`config.mk`:
```
export PLATFORM = asap7
export DESIGN_NAME = instr_encoder
export DESIGN_NICKNAME = d
export VERILOG_FILES = /design/src/rtl/cpu_pkg.sv /design/src/rtl/sync_fifo.sv /design/src/rtl/instr_encoder.sv
export SDC_FILE = /design/constraint.sdc
export NUM_CORES = 1
export LEC_CHECK = 0
export BUFFER_PORTS_ARGS = -buffer_cell BUFx2_ASAP7_75t_R
export CAP_MARGIN = 20
export CORE_MARGIN = 1.5
export CORE_UTILIZATION = 48
export CORNER = BC
export CTS_CLUSTER_DIAMETER = 40
export CTS_CLUSTER_SIZE = 24
export DETAILED_ROUTE_END_ITERATION = 6
export PLACE_DENSITY = 0.8
export SLEW_MARGIN = 20
export SYNTH_ARGS = -nofsm -noshare
export SYNTH_HDL_FRONTEND = slang
export SYNTH_SLANG_ARGS = --single-unit
```
`constraint.sdc`:
```
# times in ps, capacitances in fF
create_clock -name clk -period 370 [get_ports clk]
set_clock_uncertainty 15 [all_clocks]
set_input_delay 0 -clock clk [delete_from_list [all_inputs] [get_ports clk]]
set_output_delay 0 -clock clk [all_outputs]
set_load 3 [all_outputs]
```
`src/rtl/cpu_pkg.sv`:
```
// Shared CPU definitions: request kinds, opcodes, instruction field positions
// and the encode helpers used by the encoder and the control decoder.
package cpu_pkg;

  typedef enum logic [2:0] {
    KIND_R     = 3'd0,
    KIND_ADDIU = 3'd1,
    KIND_SUBIU = 3'd2,
    KIND_SW    = 3'd3,
    KIND_LW    = 3'd4
  } req_kind_e;

  localparam logic [5:0] OPC_R     = 6'b000000;
  localparam logic [5:0] OPC_ADDIU = 6'b001100;
  localparam logic [5:0] OPC_SUBIU = 6'b001101;
  localparam logic [5:0] OPC_SW    = 6'b010000;
  localparam logic [5:0] OPC_LW    = 6'b010001;

  localparam int OPC_MSB   = 31;
  localparam int OPC_LSB   = 26;
  localparam int RS_MSB    = 25;
  localparam int RS_LSB    = 21;
  localparam int RT_MSB    = 20;
  localparam int RT_LSB    = 16;
  localparam int RD_MSB    = 15;
  localparam int RD_LSB    = 11;
  localparam int SHAMT_MSB = 10;
  localparam int SHAMT_LSB = 6;
  localparam int FUNCT_MSB = 5;
  localparam int FUNCT_LSB = 0;
  localparam int IMM_MSB   = 15;
  localparam int IMM_LSB   = 0;

  typedef enum logic {
    ST_IDLE  = 1'b0,
    ST_WRITE = 1'b1
  } wr_state_e;

  typedef struct packed {
    logic [2:0]  kind;
    logic [4:0]  rs;
    logic [4:0]  rt;
    logic [4:0]  rd;
    logic [4:0]  shamt;
    logic [5:0]  funct;
    logic [15:0] imm;
  } enc_req_t;

  function automatic logic kind_is_legal(input logic [2:0] kind);
    return kind <= 3'd4;
  endfunction

  function automatic logic [5:0] opcode_of(input logic [2:0] kind);
    logic [5:0] opc;
    case (kind)
      KIND_R:     opc = OPC_R;
      KIND_ADDIU: opc = OPC_ADDIU;
      KIND_SUBIU: opc = OPC_SUBIU;
      KIND_SW:    opc = OPC_SW;
      KIND_LW:    opc = OPC_LW;
      default:    opc = 6'b000000;
    endcase
    return opc;
  endfunction

  // Inverse mapping for the control decoder; unknown opcodes decode as R.
  function automatic logic [2:0] kind_of_opcode(input logic [5:0] opc);
    logic [2:0] kind;
    case (opc)
      OPC_ADDIU: kind = KIND_ADDIU;
      OPC_SUBIU: kind = KIND_SUBIU;
      OPC_SW:    kind = KIND_SW;
      OPC_LW:    kind = KIND_LW;
      default:   kind = KIND_R;
    endcase
    return kind;
  endfunction

  function automatic logic [31:0] encode_instr(input enc_req_t r);
    logic [31:0] word;
    word = '0;
    word[OPC_MSB:OPC_LSB] = opcode_of(r.kind);
    word[RS_MSB:RS_LSB]   = r.rs;
    word[RT_MSB:RT_LSB]   = r.rt;
    if (r.kind == KIND_R) begin
      word[RD_MSB:RD_LSB]       = r.rd;
      word[SHAMT_MSB:SHAMT_LSB] = r.shamt;
      word[FUNCT_MSB:FUNCT_LSB] = r.funct;
    end else begin
      word[IMM_MSB:IMM_LSB] = r.imm;
    end
    return word;
  endfunction

endpackage

```
`src/rtl/sync_fifo.sv`:
```
// Single-clock FIFO with a combinational head word and an occupancy count.
// Push is refused when full and pop when empty; clear flushes on the edge.
module sync_fifo #(
  parameter int WIDTH = 32,
  parameter int DEPTH = 4
) (
  input  logic                     clk,
  input  logic                     rst,
  input  logic                     clear,
  input  logic                     push,
  input  logic [WIDTH-1:0]         push_data,
  input  logic                     pop,
  output logic [WIDTH-1:0]         head_data,
  output logic                     full,
  output logic                     empty,
  output logic [$clog2(DEPTH):0]   count
);

  localparam int AW = $clog2(DEPTH);
  localparam logic [AW:0] FULL_CNT = (AW + 1)'(DEPTH);

  logic [WIDTH-1:0] mem_q [DEPTH];
  logic [AW-1:0]    wr_ptr_q, wr_ptr_d;
  logic [AW-1:0]    rd_ptr_q, rd_ptr_d;
  logic [AW:0]      count_q, count_d;
  logic             do_push, do_pop;

  assign full      = (count_q == FULL_CNT);
  assign empty     = (count_q == '0);
  assign count     = count_q;
  assign head_data = mem_q[rd_ptr_q];

  assign do_push = push && !full && !clear;
  assign do_pop  = pop && !empty && !clear;

  always_comb begin
    wr_ptr_d = wr_ptr_q;
    rd_ptr_d = rd_ptr_q;
    count_d  = count_q;
    if (clear) begin
      wr_ptr_d = '0;
      rd_ptr_d = '0;
      count_d  = '0;
    end else begin
      if (do_push) wr_ptr_d = wr_ptr_q + AW'(1);
      if (do_pop)  rd_ptr_d = rd_ptr_q + AW'(1);
      case ({do_push, do_pop})
        2'b10:   count_d = count_q + (AW + 1)'(1);
        2'b01:   count_d = count_q - (AW + 1)'(1);
        default: count_d = count_q;
      endcase
    end
  end

  always_ff @(posedge clk or posedge rst) begin
    if (rst) begin
      wr_ptr_q <= '0;
      rd_ptr_q <= '0;
      count_q  <= '0;
    end else begin
      wr_ptr_q <= wr_ptr_d;
      rd_ptr_q <= rd_ptr_d;
      count_q  <= count_d;
    end
  end

  // Storage carries no reset; entries are only read once counted valid.
  always_ff @(posedge clk) begin
    if (do_push) mem_q[wr_ptr_q] <= push_data;
  end

endmodule

```
`src/rtl/instr_encoder.sv`:
```
// Encodes instruction requests into 32-bit words, buffers them and writes
// them to instruction memory at consecutive word addresses from BASE_ADDR.
module instr_encoder
  import cpu_pkg::*;
#(
  parameter int          DEPTH     = 4,
  parameter logic [31:0] BASE_ADDR = 32'h0000_0000
) (
  input  logic        clk,
  input  logic        rst,
  input  logic        clear,
  input  logic        req_valid,
  output logic        req_ready,
  input  logic [2:0]  req_kind,
  input  logic [4:0]  req_rs,
  input  logic [4:0]  req_rt,
  input  logic [4:0]  req_rd,
  input  logic [4:0]  req_shamt,
  input  logic [5:0]  req_funct,
  input  logic [15:0] req_imm,
  output logic        im_wr_en,
  output logic [31:0] im_addr,
  output logic [31:0] im_wr_data,
  input  logic        im_busy,
  output logic        err,
  output logic [15:0] wr_count
);

  localparam int CW = $clog2(DEPTH) + 1;

  wr_state_e   state_q, state_d;
  logic [31:0] addr_q, addr_d;
  logic        err_q, err_d;
  logic [15:0] wr_count_q, wr_count_d;

  enc_req_t    req;
  logic [31:0] enc_word;
  logic        kind_ok, accept, push, commit, last_word;
  logic        fifo_full, fifo_empty;
  logic [31:0] fifo_head;
  logic [CW-1:0] fifo_count;

  assign req = '{kind: req_kind, rs: req_rs, rt: req_rt, rd: req_rd,
                 shamt: req_shamt, funct: req_funct, imm: req_imm};
  assign enc_word = encode_instr(req);
  assign kind_ok  = kind_is_legal(req_kind);

  // No bypass: a pop in the same cycle never frees a slot for a full FIFO.
  assign req_ready = !fifo_full && !clear;
  assign accept    = req_valid && req_ready;
  assign push      = accept && kind_ok;
  assign commit    = (state_q == ST_WRITE) && !im_busy && !clear;
  assign last_word = (fifo_count == CW'(1)) && !push;

  sync_fifo #(
    .WIDTH (32),
    .DEPTH (DEPTH)
  ) u_fifo (
    .clk       (clk),
    .rst       (rst),
    .clear     (clear),
    .push      (push),
    .push_data (enc_word),
    .pop       (commit),
    .head_data (fifo_head),
    .full      (fifo_full),
    .empty     (fifo_empty),
    .count     (fifo_count)
  );

  always_ff @(posedge clk or posedge rst) begin
    if (rst) state_q <= ST_IDLE;
    else     state_q <= state_d;
  end

  always_comb begin
    state_d = state_q;
    if (clear) begin
      state_d = ST_IDLE;
    end else begin
      unique case (state_q)
        ST_IDLE:  if (!fifo_empty)          state_d = ST_WRITE;
        ST_WRITE: if (commit && last_word)  state_d = ST_IDLE;
        default:                            state_d = ST_IDLE;
      endcase
    end
  end

  always_comb begin
    im_wr_en   = 1'b0;
    im_wr_data = '0;
    if (state_q == ST_WRITE) begin
      im_wr_en   = 1'b1;
      im_wr_data = fifo_head;
    end
  end

  always_comb begin
    addr_d     = addr_q;
    err_d      = err_q;
    wr_count_d = wr_count_q;
    if (clear) begin
      addr_d     = BASE_ADDR;
      err_d      = 1'b0;
      wr_count_d = '0;
    end else begin
      if (commit) begin
        addr_d     = addr_q + 32'd4;
        wr_count_d = wr_count_q + 16'd1;
      end
      if (accept && !kind_ok) err_d = 1'b1;
    end
  end

  always_ff @(posedge clk or posedge rst) begin
    if (rst) begin
      addr_q     <= BASE_ADDR;
      err_q      <= 1'b0;
      wr_count_q <= '0;
    end else begin
      addr_q     <= addr_d;
      err_q      <= err_d;
      wr_count_q <= wr_count_d;
    end
  end

  assign im_addr  = addr_q;
  assign err      = err_q;
  assign wr_count = wr_count_q;

endmodule

```
After elaboration in Yosys (flattened, before gate mapping). Memories as Yosys holds them, arrays and structs flattened. Index checks and enable logic that the tools add are counted.

Add/sub/neg operators: 6. Reduce and logical (&&, ||, !) cells: 25. Multiplexer cells: 22. Order comparisons: 1. Equal/unequal tests: 8. Bitwise logic cells: 1.

Operators with widths (number): 2-to-1 mux 32 bit (3); 2-to-1 mux 16 bit (3); adder 32 x 3 -> 32 bit (second input constant) (1); case mux 5 bit (4 select lines) (1); adder 16 x 1 -> 16 bit (second input constant) (1); logical AND 1 bit (12); 2-to-1 mux 1 bit (8); 2-to-1 mux 2 bit (4); nonzero test 2 bit (4); == test 3 x 1 -> 1 bit (second input constant) (2); == test 3 x 2 -> 1 bit (second input constant) (2); == test 3 bit (second input constant) (2); zero test 1 bit (6); zero test 3 bit (2); case mux 3 bit (2 select lines) (1); adder 2 x 1 -> 2 bit (second input constant) (2); adder 3 x 1 -> 3 bit (second input constant) (1); less-or-equal comparator 3 bit (second input constant) (1); 2-to-1 mux 3 bit (1); nonzero test 3 bit (1); subtractor 3 x 1 -> 3 bit (second input constant) (1); == test 2 x 1 -> 1 bit (second input constant) (1); == test 2 bit (second input constant) (1); case mux 1 bit (2 select lines) (1); NOT 1 bit (1).

Register bits: 57. RAM bits: 124. Word-level logic and storage cells: 71. Memories kept: 1.

Memory list: u_fifo.mem_q (depth 4, width 31, read ports 1, clocked after memory_dff 0, write ports 1, RTL line sync_fifo.sv:22) `logic [WIDTH-1:0] mem_q [DEPTH];`.

Depth between registers and ports, before layout. Gate-level depths: netlist (run 1).

Word-level depth: 11. Gate-level depth with buffers: 9. Mapped depth without buffers: 5.

By module. A second synthesis (run 1) with hierarchy kept.

Cells, all modules: 1129. Area, all modules: 139.064 µm².

Modules (own cells, without submodules): sync_fifo (cells each 798, area each 96.082 µm², seq. area each 39.978 µm², times used 1); instr_encoder (cells each 331, area each 42.982 µm², seq. area each 18.196 µm², times used 1).

Worst setup path after synthesis (run 1). OpenSTA, ideal clock, no wires.

Path type: register -> register. Start: register state_q. End: register addr_q[27], in the netlist im_addr[27]. Library setup time: 15.1 ps. Cell stages (with the launch flop): 10. Slack: 111.1 ps. Arrival time: 228.7 ps. Cell sequence: DFFASRHQNx1 > BUFx6f > OR5x1 > BUFx3 > OR5x1 > BUFx3 > OR3x1 > BUFx6f > OR3x1 > AOI21x1.

Cells in the longest elaborated chain, start to end: 3.

RTL lines: from (decl) (RTL line instr_encoder.sv:31) `wr_state_e state_q, state_d;`; from (signal assigned) (RTL line instr_encoder.sv:73) `else state_q <= state_d;`; logical AND 1 bit (2 in a row) (RTL line instr_encoder.sv:52) `assign commit = (state_q == ST_WRITE) && !im_busy && !clear;`; nonzero test 2 bit (no source line); to (signal assigned) (RTL line instr_encoder.sv:121) `addr_q <= addr_d;`; to (decl) (RTL line instr_encoder.sv:32) `logic [31:0] addr_q, addr_d;`.

No other way between the ends. A chain may end at the register's enable or synchronous reset.

Worst setup path after layout (run 1).
Start: register u_fifo.rd_ptr_q[1]. End: output port im_wr_data[28].

Cells in the longest elaborated chain, start to end: 2.

RTL lines: from (decl) (RTL line sync_fifo.sv:24) `logic [AW-1:0] rd_ptr_q, rd_ptr_d;`; from (signal assigned) (RTL line sync_fifo.sv:62) `rd_ptr_q <= rd_ptr_d;`; memory (4 x 31 bit); 2-to-1 mux 32 bit (RTL line instr_encoder.sv:92) `if (state_q == ST_WRITE) begin`; to (decl) (RTL line instr_encoder.sv:23) `output logic [31:0] im_wr_data,`.

No other way between the ends.

==> out/metrics.json, run 1 <==
{
  "finish": {
    "final_cell_count_no_fill": 1487,
    "fin_nets": 1406,
    "post_route_cells_drive_above_1_share_pct": 51.7,
    "final_cell_mix": "BUFx2_ASAP7_75t_R (381), NAND2x1_ASAP7_75t_R (187), OA21x2_ASAP7_75t_R (149)",
    "layout-area-overhead-vs-synth_pct": 29.8,
    "most_frequent_standard_cell_in_the_layout_excluding_fill_and_tap_cells": "BUFx2_ASAP7_75t_R",
    "multi_input_area_sq_um": 59.3,
    "regArea_sq_um": 54.7,
    "diode_count": 0,
    "fillerInstances": 1241
  },
  "routing": {
    "route.detailed.drc": 0,
    "m3_wirelength_um": 1310,
    "via_count": 9653,
    "route.antenna.remaining_nets": 0,
    "first_pass_iters": 4,
    "routedWlPerCell_um": 1.73,
    "drt_iter0_drcs": 235,
    "route.final.wire_length_um": 2580,
    "detailroute.wirelength.m4_um": 213,
    "routedLengthm2_um": 970,
    "vias_per_cell": 6.49
  },
  "die": {
    "initial_util_pct": 48.6,
    "die_area_sq_um": 364,
    "number_of_i_o_pins": 133,
    "die_wd_um": 19.1,
    "floorplan.core_area_sq_um": 255,
    "die_height_um": 19.1,
    "rows": 59
  },
  "timing": {
    "finalHoldViolCount": 0,
    "slew-limit-headroom_pct": 42.9,
    "max_clock_freq_mhz": 3100,
    "grt_setup_unrepaired": "false",
    "timing.final.crit_period_ps": 322,
    "setup_tns_ps": 0,
    "worst-slew-pin-transition_ps": 183,
    "report.final.slew_viol_count": 0,
    "finalSetupViolCount": 0,
    "share_of_the_clock_period_used_by_the_worst_path_after_layout_pct": 87.1
  },
  "worst_setup_path": {
    "worst_ep_arrival_time_ps": 307,
    "crit_chain": "BUFx3 -> INVx1 -> OA211x2 -> OA21x2 -> BUFx2",
    "criticalPathCategory": "flip-flop to output pin",
    "path_max_fanout": 30,
    "reg2reg_from": "u_fifo.count[1]",
    "worst_path_max_delay_cell": "INVx1_ASAP7_75t_R",
    "cp-startpoint": "u_fifo.rd_ptr_q[1]",
    "worst-endpoint-required_ps": 355,
    "critical_path_s_largest_stage_delay_ps": 69,
    "timing.critical_path.from_type": "flip-flop",
    "setup.worst_path.end_class": "output pin"
  },
  "clock_tree": {
    "cts_num_sinks": 171,
    "clock_tree.root_cell": "BUFx4_ASAP7_75t_R",
    "cts_setup_buffers": 0,
    "cts_htree_levels": 4,
    "clk_pin_slew_ps": 13,
    "cts-buffers-inserted": 17,
    "clock_tree.buffer_depth": 2,
    "cts_tree": "built",
    "clock_latency_ps": 66
  },
  "place": {
    "hpwlAfterDp_um": 1580,
    "placed_cells": 1203,
    "buffer_ports.inserted": 128,
    "place.gp.congestion": 0.532
  },
  "synth": {
    "ys_warn_count": 1,
    "synthesis.instances": 954,
    "synth-seq-area-share_pct": 44.0,
    "post_synth_instance_area_sq_um": 124,
    "synth_cell_type_count": 32,
    "synth_ff_type": "DFFHQNx1_ASAP7_75t_R",
    "postSynth.asyncResetShare_pct": 32.2,
    "ys_ff_latch": 171,
    "synth.avg_cell_area_sq_um": 0.130
  },
  "power_and_ir_drop": {
    "total_leakage_power_uw": 0.0983,
    "worst_ir_drop_vdd_mv": 6.59,
    "power_density_nw_per_um2": 12400
  },
  "worst_hold_path": {
    "hold_path_startpoint": "req_rs[2]",
    "timing.hold.worst.class": "input port to flip-flop"
  },
  "global_route": {
    "grt_util_all_layers_pct": 8.54,
    "grt_max_degree": 93,
    "grt.overflow.total": 0,
    "grt_first_pass_wirelength_um": 4210,
    "grt_pass1_vias": 9101
  },
  "job": {
    "timing.max_cap.violations": 0
  },
  "run_status": {
    "outcome": "complete, no violations"
  }
}
-- report_power, final --
part / total [uW] / internal (uW) / switching (uW)
sequential: 830 / 755 / 75.8
clock: 708 / 408 / 300
combinational: 463 / 287 / 176
total: 2000 / 1450 / 552
-- timing repair --
action / 4_1_cts / 5_1_grt
hold endpoints to repair: 176 / 18
hold buffers: 244 / 8
gates resized for setup: 0 / 0
-- flip-flops by register name, summed over array words and instances, names as in the netlist --
signal and count:
err 1, u_fifo.wr_ptr_q 2, u_fifo.rd_ptr_q 2, u_fifo.count 3
u_fifo.mem_q 116, state_q 1, im_addr 30, wr_count 16
-- stage by stage --
stage                     setup WS [ps]  power (uW)  util, %  hold WS (ps)  area, sq um
final                              47.6        2000     63.1          2.39          161
after global routing               32.3        2050     63.1        0.0220          161
after CTS                          46.8        2000     62.9        0.0541          161
after detailed placement           92.3        1230     53.2          3.08          136
after global placement             95.2        1230     53.2          2.74          136
after floorplan                     111        1180        -         -19.0          127
-- cell families after synthesis --
kind of cell / Yosys count / synth area share [%]
other: 2 / 0.0704
buffers and inverters: 185 / 8.25
XOR/XNOR: 15 / 1.94
flip-flops: 171 / 44.0
AND/OR/NAND/NOR: 310 / 22.4
AO/OA/AOI/OAI: 271 / 23.3
-- critical path: cells and delay by family (launching register included) --
kind            cells  cell delay (ps)
flops               1               39
compound gates      2               79
buf+inv             3              118
-- routing by layer --
layer / GRT usage, % / vias to the layer above / part of all wire [%]
M1: - / 3877 / -
M2: 18.8 / 5194 / 38
M3: 18.0 / 492 / 51
M4: 2.59 / 90 / 8.3
M5: 2.10 / 0 / 3.0
M6: 0 / 0 / 0
M7: 0 / - / 0
-- Yosys cell counts, drive strengths merged (2+ instances only) --
master | count | area, sq um
OR5 | 9 | 1.05
AND2 | 34 | 2.97
OA211 | 63 | 7.35
INV | 117 | 5.12
NOR2 | 5 | 0.437
AO21 | 26 | 2.27
XOR2 | 3 | 0.481
DFFHQN | 116 | 33.8
NAND2 | 187 | 16.4
BUF | 68 | 5.13
OR3 | 21 | 1.94
OAI21 | 21 | 2.45
DFFASRHQN | 55 | 20.8
OA21 | 149 | 15.2
AND3 | 30 | 2.67
XNOR2 | 12 | 1.92
OR2 | 9 | 0.787
AOI21 | 8 | 0.933
OR4 | 13 | 1.34
NOR3 | 2 | 0.321
-- final timing paths --
kind	to	slack, ps	cells after the start
hold / removal	u_fifo.mem_q[3][23]	2	7
setup reg to reg	u_fifo.mem_q[2][24]	66	7
setup / recovery	im_wr_data[28]	48	5
max in group asynchronous	u_fifo.rd_ptr_q[0]	298	8
min in group asynchronous	im_addr[19]	13	8
hold reg to reg	im_addr[30]	30	1
-- layout make-up --
cell class,instances,area share (%)
Tap cell,118,2.13
Tie cell,59,1.60
Inverter,117,3.17
Clock inverter,10,1.19
Timing Repair Buffer,394,18.1
Multi-Input combinational cell,596,36.8
Clock buffer,22,3.09
Sequential cell,171,33.9
(Power assumes the default switching activity.)
==> run 2: changes to the inputs <==
==> constraint.sdc (replaced) <==
# times in ps, capacitances in fF
create_clock -name clk -period 390 [get_ports clk]
set_clock_uncertainty 15 [all_clocks]
set_input_delay 0 -clock clk [delete_from_list [all_inputs] [get_ports clk]]
set_output_delay 0 -clock clk [all_outputs]
set_load 3 [all_outputs]
==> out/metrics.json, run 2 (synthesized netlist as in run 1, its figures left out) <==
{
  "finish": {
    "final_area": {"value": 159, "unit": "sq um", "change": "was 161 sq um"},
    "final_cell_mix": {"value": "BUFx2_ASAP7_75t_R (367), NAND2x1_ASAP7_75t_R (187), OA21x2_ASAP7_75t_R (149)", "change": "was BUFx2_ASAP7_75t_R (381), NAND2x1_ASAP7_75t_R (187), OA21x2_ASAP7_75t_R (149)"},
    "most_frequent_standard_cell_in_the_layout_excluding_fill_and_tap_cells": {"value": "BUFx2_ASAP7_75t_R", "change": "unchanged"},
    "top_register": {"value": "u_fifo.mem_q", "change": "unchanged"},
    "final_standard_cell_utilization_of_the_core": {"value": 62.4, "unit": "%", "change": "was 63.1%"},
    "fin_nets": {"value": 1386, "change": "was 1406"},
    "final_cell_count_no_fill": {"value": 1467, "change": "was 1487"},
    "layout-area-overhead-vs-synth": {"value": 28.3, "unit": "%", "change": "was 29.8%"},
    "post_route_cells_drive_above_1_share": {"value": 51.0, "unit": "%", "change": "was 51.7%"},
    "diode_count": {"value": 0, "change": "unchanged"},
    "largest_reg_flops": {"value": 116, "change": "unchanged"},
    "fillerInstances": {"value": 1271, "change": "was 1241"}
  },
  "die": {
    "floorplan.core_area": {"value": 255, "unit": "sq um", "change": "unchanged"},
    "die_height": {"value": 19.1, "unit": "um", "change": "unchanged"},
    "initial_util": {"value": 48.6, "unit": "%", "change": "unchanged"},
    "die_wd": {"value": 19.1, "unit": "um", "change": "unchanged"},
    "die_area": {"value": 364, "unit": "sq um", "change": "unchanged"},
    "rows": {"value": 59, "change": "unchanged"},
    "number_of_i_o_pins": {"value": 133, "change": "unchanged"}
  },
  "place": {
    "buffer_ports.inserted": {"value": 128, "change": "unchanged"},
    "placed_cells": {"value": 1197, "change": "was 1203"},
    "place.gp.congestion": {"value": 0.529, "change": "was 0.532"},
    "hpwlAfterDp": {"value": 1590, "unit": "um", "change": "was 1580 um"},
    "placement.cell_area": {"value": 135, "unit": "sq um", "change": "was 136 sq um"}
  },
  "run_status": {
    "outcome": {"value": "complete, no violations", "change": "unchanged"}
  },
  "worst_setup_path": {
    "regToRegEndpoint": {"value": "u_fifo.mem_q[1][5]", "change": "was u_fifo.mem_q[2][24]"},
    "path_max_fanout": {"value": 30, "change": "unchanged"},
    "criticalPathCategory": {"value": "flip-flop to output pin", "change": "unchanged"},
    "worst-r2r-setup-slack": {"value": 89, "unit": "ps", "change": "was 66 ps"},
    "setup.worst_path.end_class": {"value": "output pin", "change": "unchanged"},
    "reg2reg_from": {"value": "u_fifo.count[1]", "change": "unchanged"},
    "crit_chain": {"value": "BUFx3 -> INVx1 -> OA211x2 -> OA21x2 -> BUFx2", "change": "unchanged"},
    "worst-endpoint-required": {"value": 375, "unit": "ps", "change": "was 355 ps"},
    "worst_ep_arrival_time": {"value": 319, "unit": "ps", "change": "was 307 ps"},
    "r2r_cells": {"value": 6, "change": "was 7"},
    "critical_path_s_largest_stage_delay": {"value": 74, "unit": "ps", "change": "was 69 ps"},
    "timing.critical_path.from_type": {"value": "flip-flop", "change": "unchanged"},
    "worst_path_max_delay_cell": {"value": "INVx1_ASAP7_75t_R", "change": "unchanged"}
  },
  "routing": {
    "route.antenna.remaining_nets": {"value": 0, "change": "unchanged"},
    "routedWlPerCell": {"value": 1.75, "unit": "um", "change": "was 1.73 um"},
    "route.final.wire_length": {"value": 2560, "unit": "um", "change": "was 2580 um"},
    "via_count": {"value": 9565, "change": "was 9653"},
    "vias_per_cell": {"value": 6.52, "change": "was 6.49"},
    "first_pass_iters": {"value": 4, "change": "unchanged"},
    "route.detailed.drc": {"value": 0, "change": "unchanged"},
    "drt_iter0_drcs": {"value": 221, "change": "was 235"}
  },
  "global_route": {
    "grt_first_pass_wirelength": {"value": 4210, "unit": "um", "change": "about the same"},
    "grt_pass1_vias": {"value": 8955, "change": "was 9101"},
    "grt.overflow.total": {"value": 0, "change": "unchanged"},
    "grt_max_degree": {"value": 119, "change": "was 93"},
    "grt_util_all_layers": {"value": 8.58, "unit": "%", "change": "was 8.54%"}
  },
  "clock_tree": {
    "clock_latency": {"value": 64, "unit": "ps", "change": "was 66 ps"},
    "clock_tree.buffer_depth": {"value": 2, "change": "unchanged"},
    "cts-buffers-inserted": {"value": 17, "change": "unchanged"},
    "clock_tree.root_cell": {"value": "BUFx4_ASAP7_75t_R", "change": "unchanged"},
    "cts_htree_levels": {"value": 4, "change": "unchanged"},
    "clk_pin_slew": {"value": 13, "unit": "ps", "change": "about the same"},
    "cts_tree": {"value": "built", "change": "unchanged"},
    "number_of_gates_given_a_new_drive_strength_after_cts": {"value": 0, "change": "unchanged"},
    "cts_num_sinks": {"value": 171, "change": "unchanged"}
  },
  "timing": {
    "finalSetupViolCount": {"value": 0, "change": "unchanged"},
    "share_of_the_clock_period_used_by_the_worst_path_after_layout_pct": 85.6,
    "max_clock_freq_mhz": 2990,
    "slew-limit-headroom": {"value": 35.3, "unit": "%", "change": "was 42.9%"},
    "grt_setup_unrepaired": {"value": "false", "change": "unchanged"},
    "finalHoldViolCount": {"value": 0, "change": "unchanged"},
    "setup_tns": {"value": 0, "unit": "ps", "change": "unchanged"},
    "report.final.slew_viol_count": {"value": 0, "change": "unchanged"},
    "timing.final.crit_period_ps": 334,
    "worst-slew-pin-transition": {"value": 207, "unit": "ps", "change": "was 183 ps"}
  },
  "power_and_ir_drop": {
    "total_leakage_power": {"value": 0.0972, "unit": "uW", "change": "was 0.0983 uW"},
    "power_density": {"value": 12000, "unit": "nW/um^2", "change": "was 12400 nW/um^2"},
    "worst_ir_drop_vdd": {"value": 5.09, "unit": "mV", "change": "was 6.59 mV"}
  },
  "worst_hold_path": {
    "timing.hold.worst.class": {"value": "input port to flip-flop", "change": "unchanged"},
    "min_delay_path_depth": {"value": 7, "change": "unchanged"},
    "hold_path_startpoint": {"value": "req_funct[1]", "change": "was req_rs[2]"},
    "timing.hold.worst_endpoint": {"value": "u_fifo.mem_q[2][1]", "change": "was u_fifo.mem_q[3][23]"}
  },
  "job": {
    "timing.max_cap.violations": {"value": 0, "change": "unchanged"}
  }
}
run 2: worst max-delay path by stage:
stage | startpoint | end | slack, ps | cells past startpoint
after floorplan | state_q | im_addr[27] | 131 | 9
after global placement | u_fifo.count[0] | u_fifo.mem_q[0][6] | 105 | 6
after detailed placement | u_fifo.count[1] | u_fifo.mem_q[0][6] | 102 | 6
after CTS | u_fifo.rd_ptr_q[1] | im_wr_data[28] | 67 | 5
after global routing | u_fifo.rd_ptr_q[1] | im_wr_data[28] | 47 | 5
final | u_fifo.rd_ptr_q[1] | im_wr_data[16] | 56 | 5
run 2: metrics by stage:
step                      power (uW)  hold WS, ps  setup WS, ps
final                           1910         1.48          56.1
after floorplan                 1120        -19.0           131
after detailed placement        1170         3.06           102
after global placement          1160         2.90           105
after CTS                       1910       0.0150          66.9
after global routing            1960        0.667          46.8
run 2: critical path, delay by kind of cell, from the launching register on:
| family | cells | cell delay (ps) |
|---|---|---|
| AOI/OAI and AO/OA | 2 | 80 |
| buffers and inverters | 3 | 117 |
| DFF | 1 | 39 |
run 2: routing by layer:
layer  part of all wire (%)  global-route usage [%]  wire, um  vias up
M1                        -                       -         -     3837
M2                       37                    19.6       958     5084
M3                       50                    17.6      1270      539
M4                      9.6                    2.18       246      105
M5                      3.3                    2.35        85        0
M6                        0                       0         0        0
M7                        0                       0         0        -
run 2: final cells by class:
class | instances | area [sq um] | share of cell area, %
Timing Repair Buffer | 374 | 27.7 | 17.4
Clock buffer | 24 | 5.42 | 3.40
Clock inverter | 8 | 1.25 | 0.786
Tie cell | 59 | 2.58 | 1.62
Inverter | 117 | 5.12 | 3.21
Multi-Input combinational cell | 596 | 59.3 | 37.2
Tap cell | 118 | 3.44 | 2.16
Sequential cell | 171 | 54.7 | 34.3
run 2: where the power goes:
part	switching, uW	leakage, uW	internal (uW)
combinational	164	0.0700	266
clock	274	0.00595	412
sequential	73.0	0.0213	716
run 2: what timing repair did:
item                                    in CTS  in global routing
setup buffers                                0                  0
endpoints found under the setup margin       0                  0
endpoints found under the hold margin      174                  2
hold buffers                               237                  1
==> run 3: changes to the inputs <==
--- a/config.mk
+++ b/config.mk
@@ -8,12 +8,12 @@
 export BUFFER_PORTS_ARGS = -buffer_cell BUFx2_ASAP7_75t_R
 export CAP_MARGIN = 20
 export CORE_MARGIN = 1.5
-export CORE_UTILIZATION = 48
+export CORE_UTILIZATION = 30
 export CORNER = BC
 export CTS_CLUSTER_DIAMETER = 40
 export CTS_CLUSTER_SIZE = 24
 export DETAILED_ROUTE_END_ITERATION = 6
-export PLACE_DENSITY = 0.8
+export PLACE_DENSITY = 0.59
 export SLEW_MARGIN = 20
 export SYNTH_ARGS = -nofsm -noshare
 export SYNTH_HDL_FRONTEND = slang
==> out/metrics.json, run 3 (synthesized netlist as in run 1, its figures left out) <==
{
  "run_status": {
    "outcome": {"value": "complete, no violations", "change": "unchanged"}
  },
  "place": {
    "hpwlAfterDp": {"value": 1780, "unit": "um", "change": "was 1590 um"},
    "place_worst_setup_slack": {"value": 99.4, "unit": "ps", "change": "was 102 ps"},
    "place.gp.congestion": {"value": 0.531, "change": "was 0.529"},
    "buffer_ports.inserted": {"value": 128, "change": "unchanged"}
  },
  "die": {
    "die_height": {"value": 23.3, "unit": "um", "change": "was 19.1 um"},
    "rows": {"value": 74, "change": "was 59"},
    "floorplan.core_area": {"value": 406, "unit": "sq um", "change": "was 255 sq um"},
    "die_area": {"value": 545, "unit": "sq um", "change": "was 364 sq um"},
    "number_of_i_o_pins": {"value": 133, "change": "unchanged"},
    "die_wd": {"value": 23.3, "unit": "um", "change": "was 19.1 um"},
    "initial_util": {"value": 30.6, "unit": "%", "change": "was 48.6%"}
  },
  "worst_setup_path": {
    "timing.critical_path.from_type": {"value": "flip-flop", "change": "unchanged"},
    "criticalPathCategory": {"value": "flip-flop to flip-flop", "change": "was flip-flop to output pin"},
    "cp-startpoint": {"value": "u_fifo.count[1]", "change": "was u_fifo.rd_ptr_q[1]"},
    "worst-r2r-setup-slack": {"value": 89, "unit": "ps", "change": "about the same"},
    "path_max_fanout": {"value": 23, "change": "was 30"},
    "worst_ep_arrival_time": {"value": 343, "unit": "ps", "change": "was 319 ps"},
    "worst-endpoint-required": {"value": 432, "unit": "ps", "change": "was 375 ps"},
    "reg2reg_from": {"value": "u_fifo.count[1]", "change": "unchanged"},
    "setup.worst_path.end_class": {"value": "flip-flop", "change": "was output pin"}
  },
  "power_and_ir_drop": {
    "power_density": {"value": 11700, "unit": "nW/um^2", "change": "was 12000 nW/um^2"},
    "power_switching_share": {"value": 27.9, "unit": "%", "change": "was 26.8%"},
    "seq_power_share": {"value": 41.5, "unit": "%", "change": "was 41.4%"},
    "power.combinational.fraction": {"value": 23.2, "unit": "%", "change": "was 22.6%"},
    "worst_ir_drop_vdd": {"value": 4.23, "unit": "mV", "change": "was 5.09 mV"},
    "total_leakage_power": {"value": 0.0976, "unit": "uW", "change": "was 0.0972 uW"},
    "internal_power": {"value": 1370, "unit": "uW", "change": "was 1390 uW"},
    "p_sw": {"value": 528, "unit": "uW", "change": "was 512 uW"},
    "clk_network_pwr_share": {"value": 35.3, "unit": "%", "change": "was 36.0%"}
  },
  "global_route": {
    "grt_util_all_layers": {"value": 6.37, "unit": "%", "change": "was 8.58%"},
    "grt.overflow.total": {"value": 0, "change": "unchanged"},
    "grt_pass1_vias": {"value": 9172, "change": "was 8955"},
    "grt_first_pass_wirelength": {"value": 4500, "unit": "um", "change": "was 4210 um"},
    "grt_max_degree": {"value": 83, "change": "was 119"}
  },
  "clock_tree": {
    "clock_tree.buffer_depth": {"value": 2, "change": "unchanged"},
    "clk_pin_slew": {"value": 14, "unit": "ps", "change": "was 13 ps"},
    "cts_num_sinks": {"value": 171, "change": "unchanged"},
    "cts-buffers-inserted": {"value": 17, "change": "unchanged"},
    "number_of_gates_given_a_new_drive_strength_after_cts": {"value": 0, "change": "unchanged"},
    "cts_tree": {"value": "built", "change": "unchanged"},
    "cts_setup_buffers": {"value": 0, "change": "unchanged"},
    "clock_latency": {"value": 65, "unit": "ps", "change": "was 64 ps"},
    "clock_tree.root_cell": {"value": "BUFx4_ASAP7_75t_R", "change": "unchanged"},
    "cts_htree_levels": {"value": 4, "change": "unchanged"}
  },
  "finish": {
    "top_register": {"value": "u_fifo.mem_q", "change": "unchanged"},
    "fin_nets": {"value": 1408, "change": "was 1386"},
    "fillerInstances": {"value": 2013, "change": "was 1271"},
    "final_cell_mix": {"value": "BUFx2_ASAP7_75t_R (385), NAND2x1_ASAP7_75t_R (187), OA21x2_ASAP7_75t_R (149)", "change": "was BUFx2_ASAP7_75t_R (367), NAND2x1_ASAP7_75t_R (187), OA21x2_ASAP7_75t_R (149)"},
    "regArea": {"value": 54.7, "unit": "sq um", "change": "unchanged"},
    "diode_count": {"value": 0, "change": "unchanged"},
    "final_standard_cell_utilization_of_the_core": {"value": 39.9, "unit": "%", "change": "was 62.4%"},
    "largest_reg_flops": {"value": 116, "change": "unchanged"},
    "multi_input_area": {"value": 59.3, "unit": "sq um", "change": "unchanged"},
    "post_route_cells_drive_above_1_share": {"value": 51.8, "unit": "%", "change": "was 51.0%"},
    "most_frequent_standard_cell_in_the_layout_excluding_fill_and_tap_cells": {"value": "BUFx2_ASAP7_75t_R", "change": "unchanged"},
    "layout-area-overhead-vs-synth": {"value": 30.4, "unit": "%", "change": "was 28.3%"}
  },
  "timing": {
    "max_clock_freq": {"value": 3320, "unit": "MHz", "change": "was 2990 MHz"},
    "report.final.slew_viol_count": {"value": 0, "change": "unchanged"},
    "slew-limit-headroom": {"value": 37.6, "unit": "%", "change": "was 35.3%"},
    "setup_tns": {"value": 0, "unit": "ps", "change": "unchanged"},
    "worst-slew-pin-transition": {"value": 200, "unit": "ps", "change": "was 207 ps"},
    "worst_slack": {"value": 88.6, "unit": "ps", "change": "was 56.1 ps"},
    "timing.final.crit_period": {"value": 301, "unit": "ps", "change": "was 334 ps"},
    "share_of_the_clock_period_used_by_the_worst_path_after_layout": {"value": 77.3, "unit": "%", "change": "was 85.6%"},
    "grt_setup_unrepaired": {"value": "false", "change": "unchanged"},
    "finalSetupViolCount": {"value": 0, "change": "unchanged"},
    "finalHoldViolCount": {"value": 0, "change": "unchanged"}
  },
  "routing": {
    "routedWlPerCell": {"value": 1.85, "unit": "um", "change": "was 1.75 um"},
    "vias_per_cell": {"value": 6.32, "change": "was 6.52"},
    "route.detailed.drc": {"value": 0, "change": "unchanged"},
    "drt_iter0_drcs": {"value": 160, "change": "was 221"},
    "first_pass_iters": {"value": 2, "change": "was 4"},
    "route.antenna.remaining_nets": {"value": 0, "change": "unchanged"},
    "route.final.wire_length": {"value": 2810, "unit": "um", "change": "was 2560 um"},
    "via_count": {"value": 9603, "change": "was 9565"}
  },
  "job": {
    "timing.max_cap.violations": {"value": 0, "change": "unchanged"}
  },
  "worst_hold_path": {
    "timing.hold.worst.class": {"value": "input port to flip-flop", "change": "unchanged"},
    "hold_path_startpoint": {"value": "clear", "change": "was req_funct[1]"}
  }
}
==> run 3: cell count changes in the layout (fill, tap and decap cells not counted), sizes merged <==
cell and delta:
BUF +20, CKINVDC +2
==> run 3: what timing repair did <==
item                       4_1_cts  5_1_grt
hold buffers                   253        4
hold endpoints to repair       202        4
setup endpoints to repair        0        0
==> run 3: final timing paths <==
kind / cells after the start / to
setup / recovery: 7 / u_fifo.mem_q[0][0]
max in group asynchronous: 7 / im_addr[8]
min in group asynchronous: 7 / im_addr[13]
hold / removal: 8 / u_fifo.count[2]
hold reg to reg: 2 / u_fifo.mem_q[3][5]
setup reg to reg: 7 / u_fifo.mem_q[0][0]
==> run 3: routing by layer <==
metal / wire length [um] / global-route usage [%] / share of wire [%]
M2: 1210 / 14.9 / 43
M3: 1330 / 12.5 / 47
M4: 154 / 1.79 / 5.5
M5: 105 / 1.85 / 3.7
M6: 0 / 0 / 0
M7: 0 / 0 / 0
==> run 3: layout make-up <==
type / instances / area share (%)
multi-input cells: 596 / 36.6
repair buffers: 396 / 18.1
tie cells: 59 / 1.59
clock buffers: 22 / 3.03
clock inverters: 10 / 1.15
well taps: 148 / 2.66
inverters: 117 / 3.16
flip-flops and latches: 171 / 33.7
==> run 3: through the flow <==
| step | std cells | cell area [sq um] | hold WS, ps | total power [uW] |
|---|---|---|---|---|
| floorplan | 1011 | 127 | -19.0 | 1120 |
| global placement | 1230 | 136 | 4.37 | 1170 |
| detailed placement | 1230 | 136 | 5.23 | 1170 |
| CTS | 1515 | 162 | -31.3 | 1900 |
| global route | 1519 | 162 | 5.46 | 1950 |
| finish | 1519 | 162 | 6.38 | 1900 |
==> run 3: critical path, stage by stage, from the launching register on <==
cell	delay, ps
DFFASRHQNx1_ASAP7_75t_R	61
AND2x2_ASAP7_75t_R	26
AO211x2_ASAP7_75t_R	27
OR4x2_ASAP7_75t_R	62
BUFx3_ASAP7_75t_R	39
NAND2x1_ASAP7_75t_R	14
OA21x2_ASAP7_75t_R	17
BUFx2_ASAP7_75t_R	13
==> run 3: power groups by stage <==
stage          sequential (uW)  combinational [uW]  clock (uW)
5_1_grt                    793                 464         696
6_report                   787                 440         668
2_1_floorplan              799                 318           0
3_5_place_dp               806                 364           0
4_1_cts                    788                 439         677
3_3_place_gp               806                 361           0
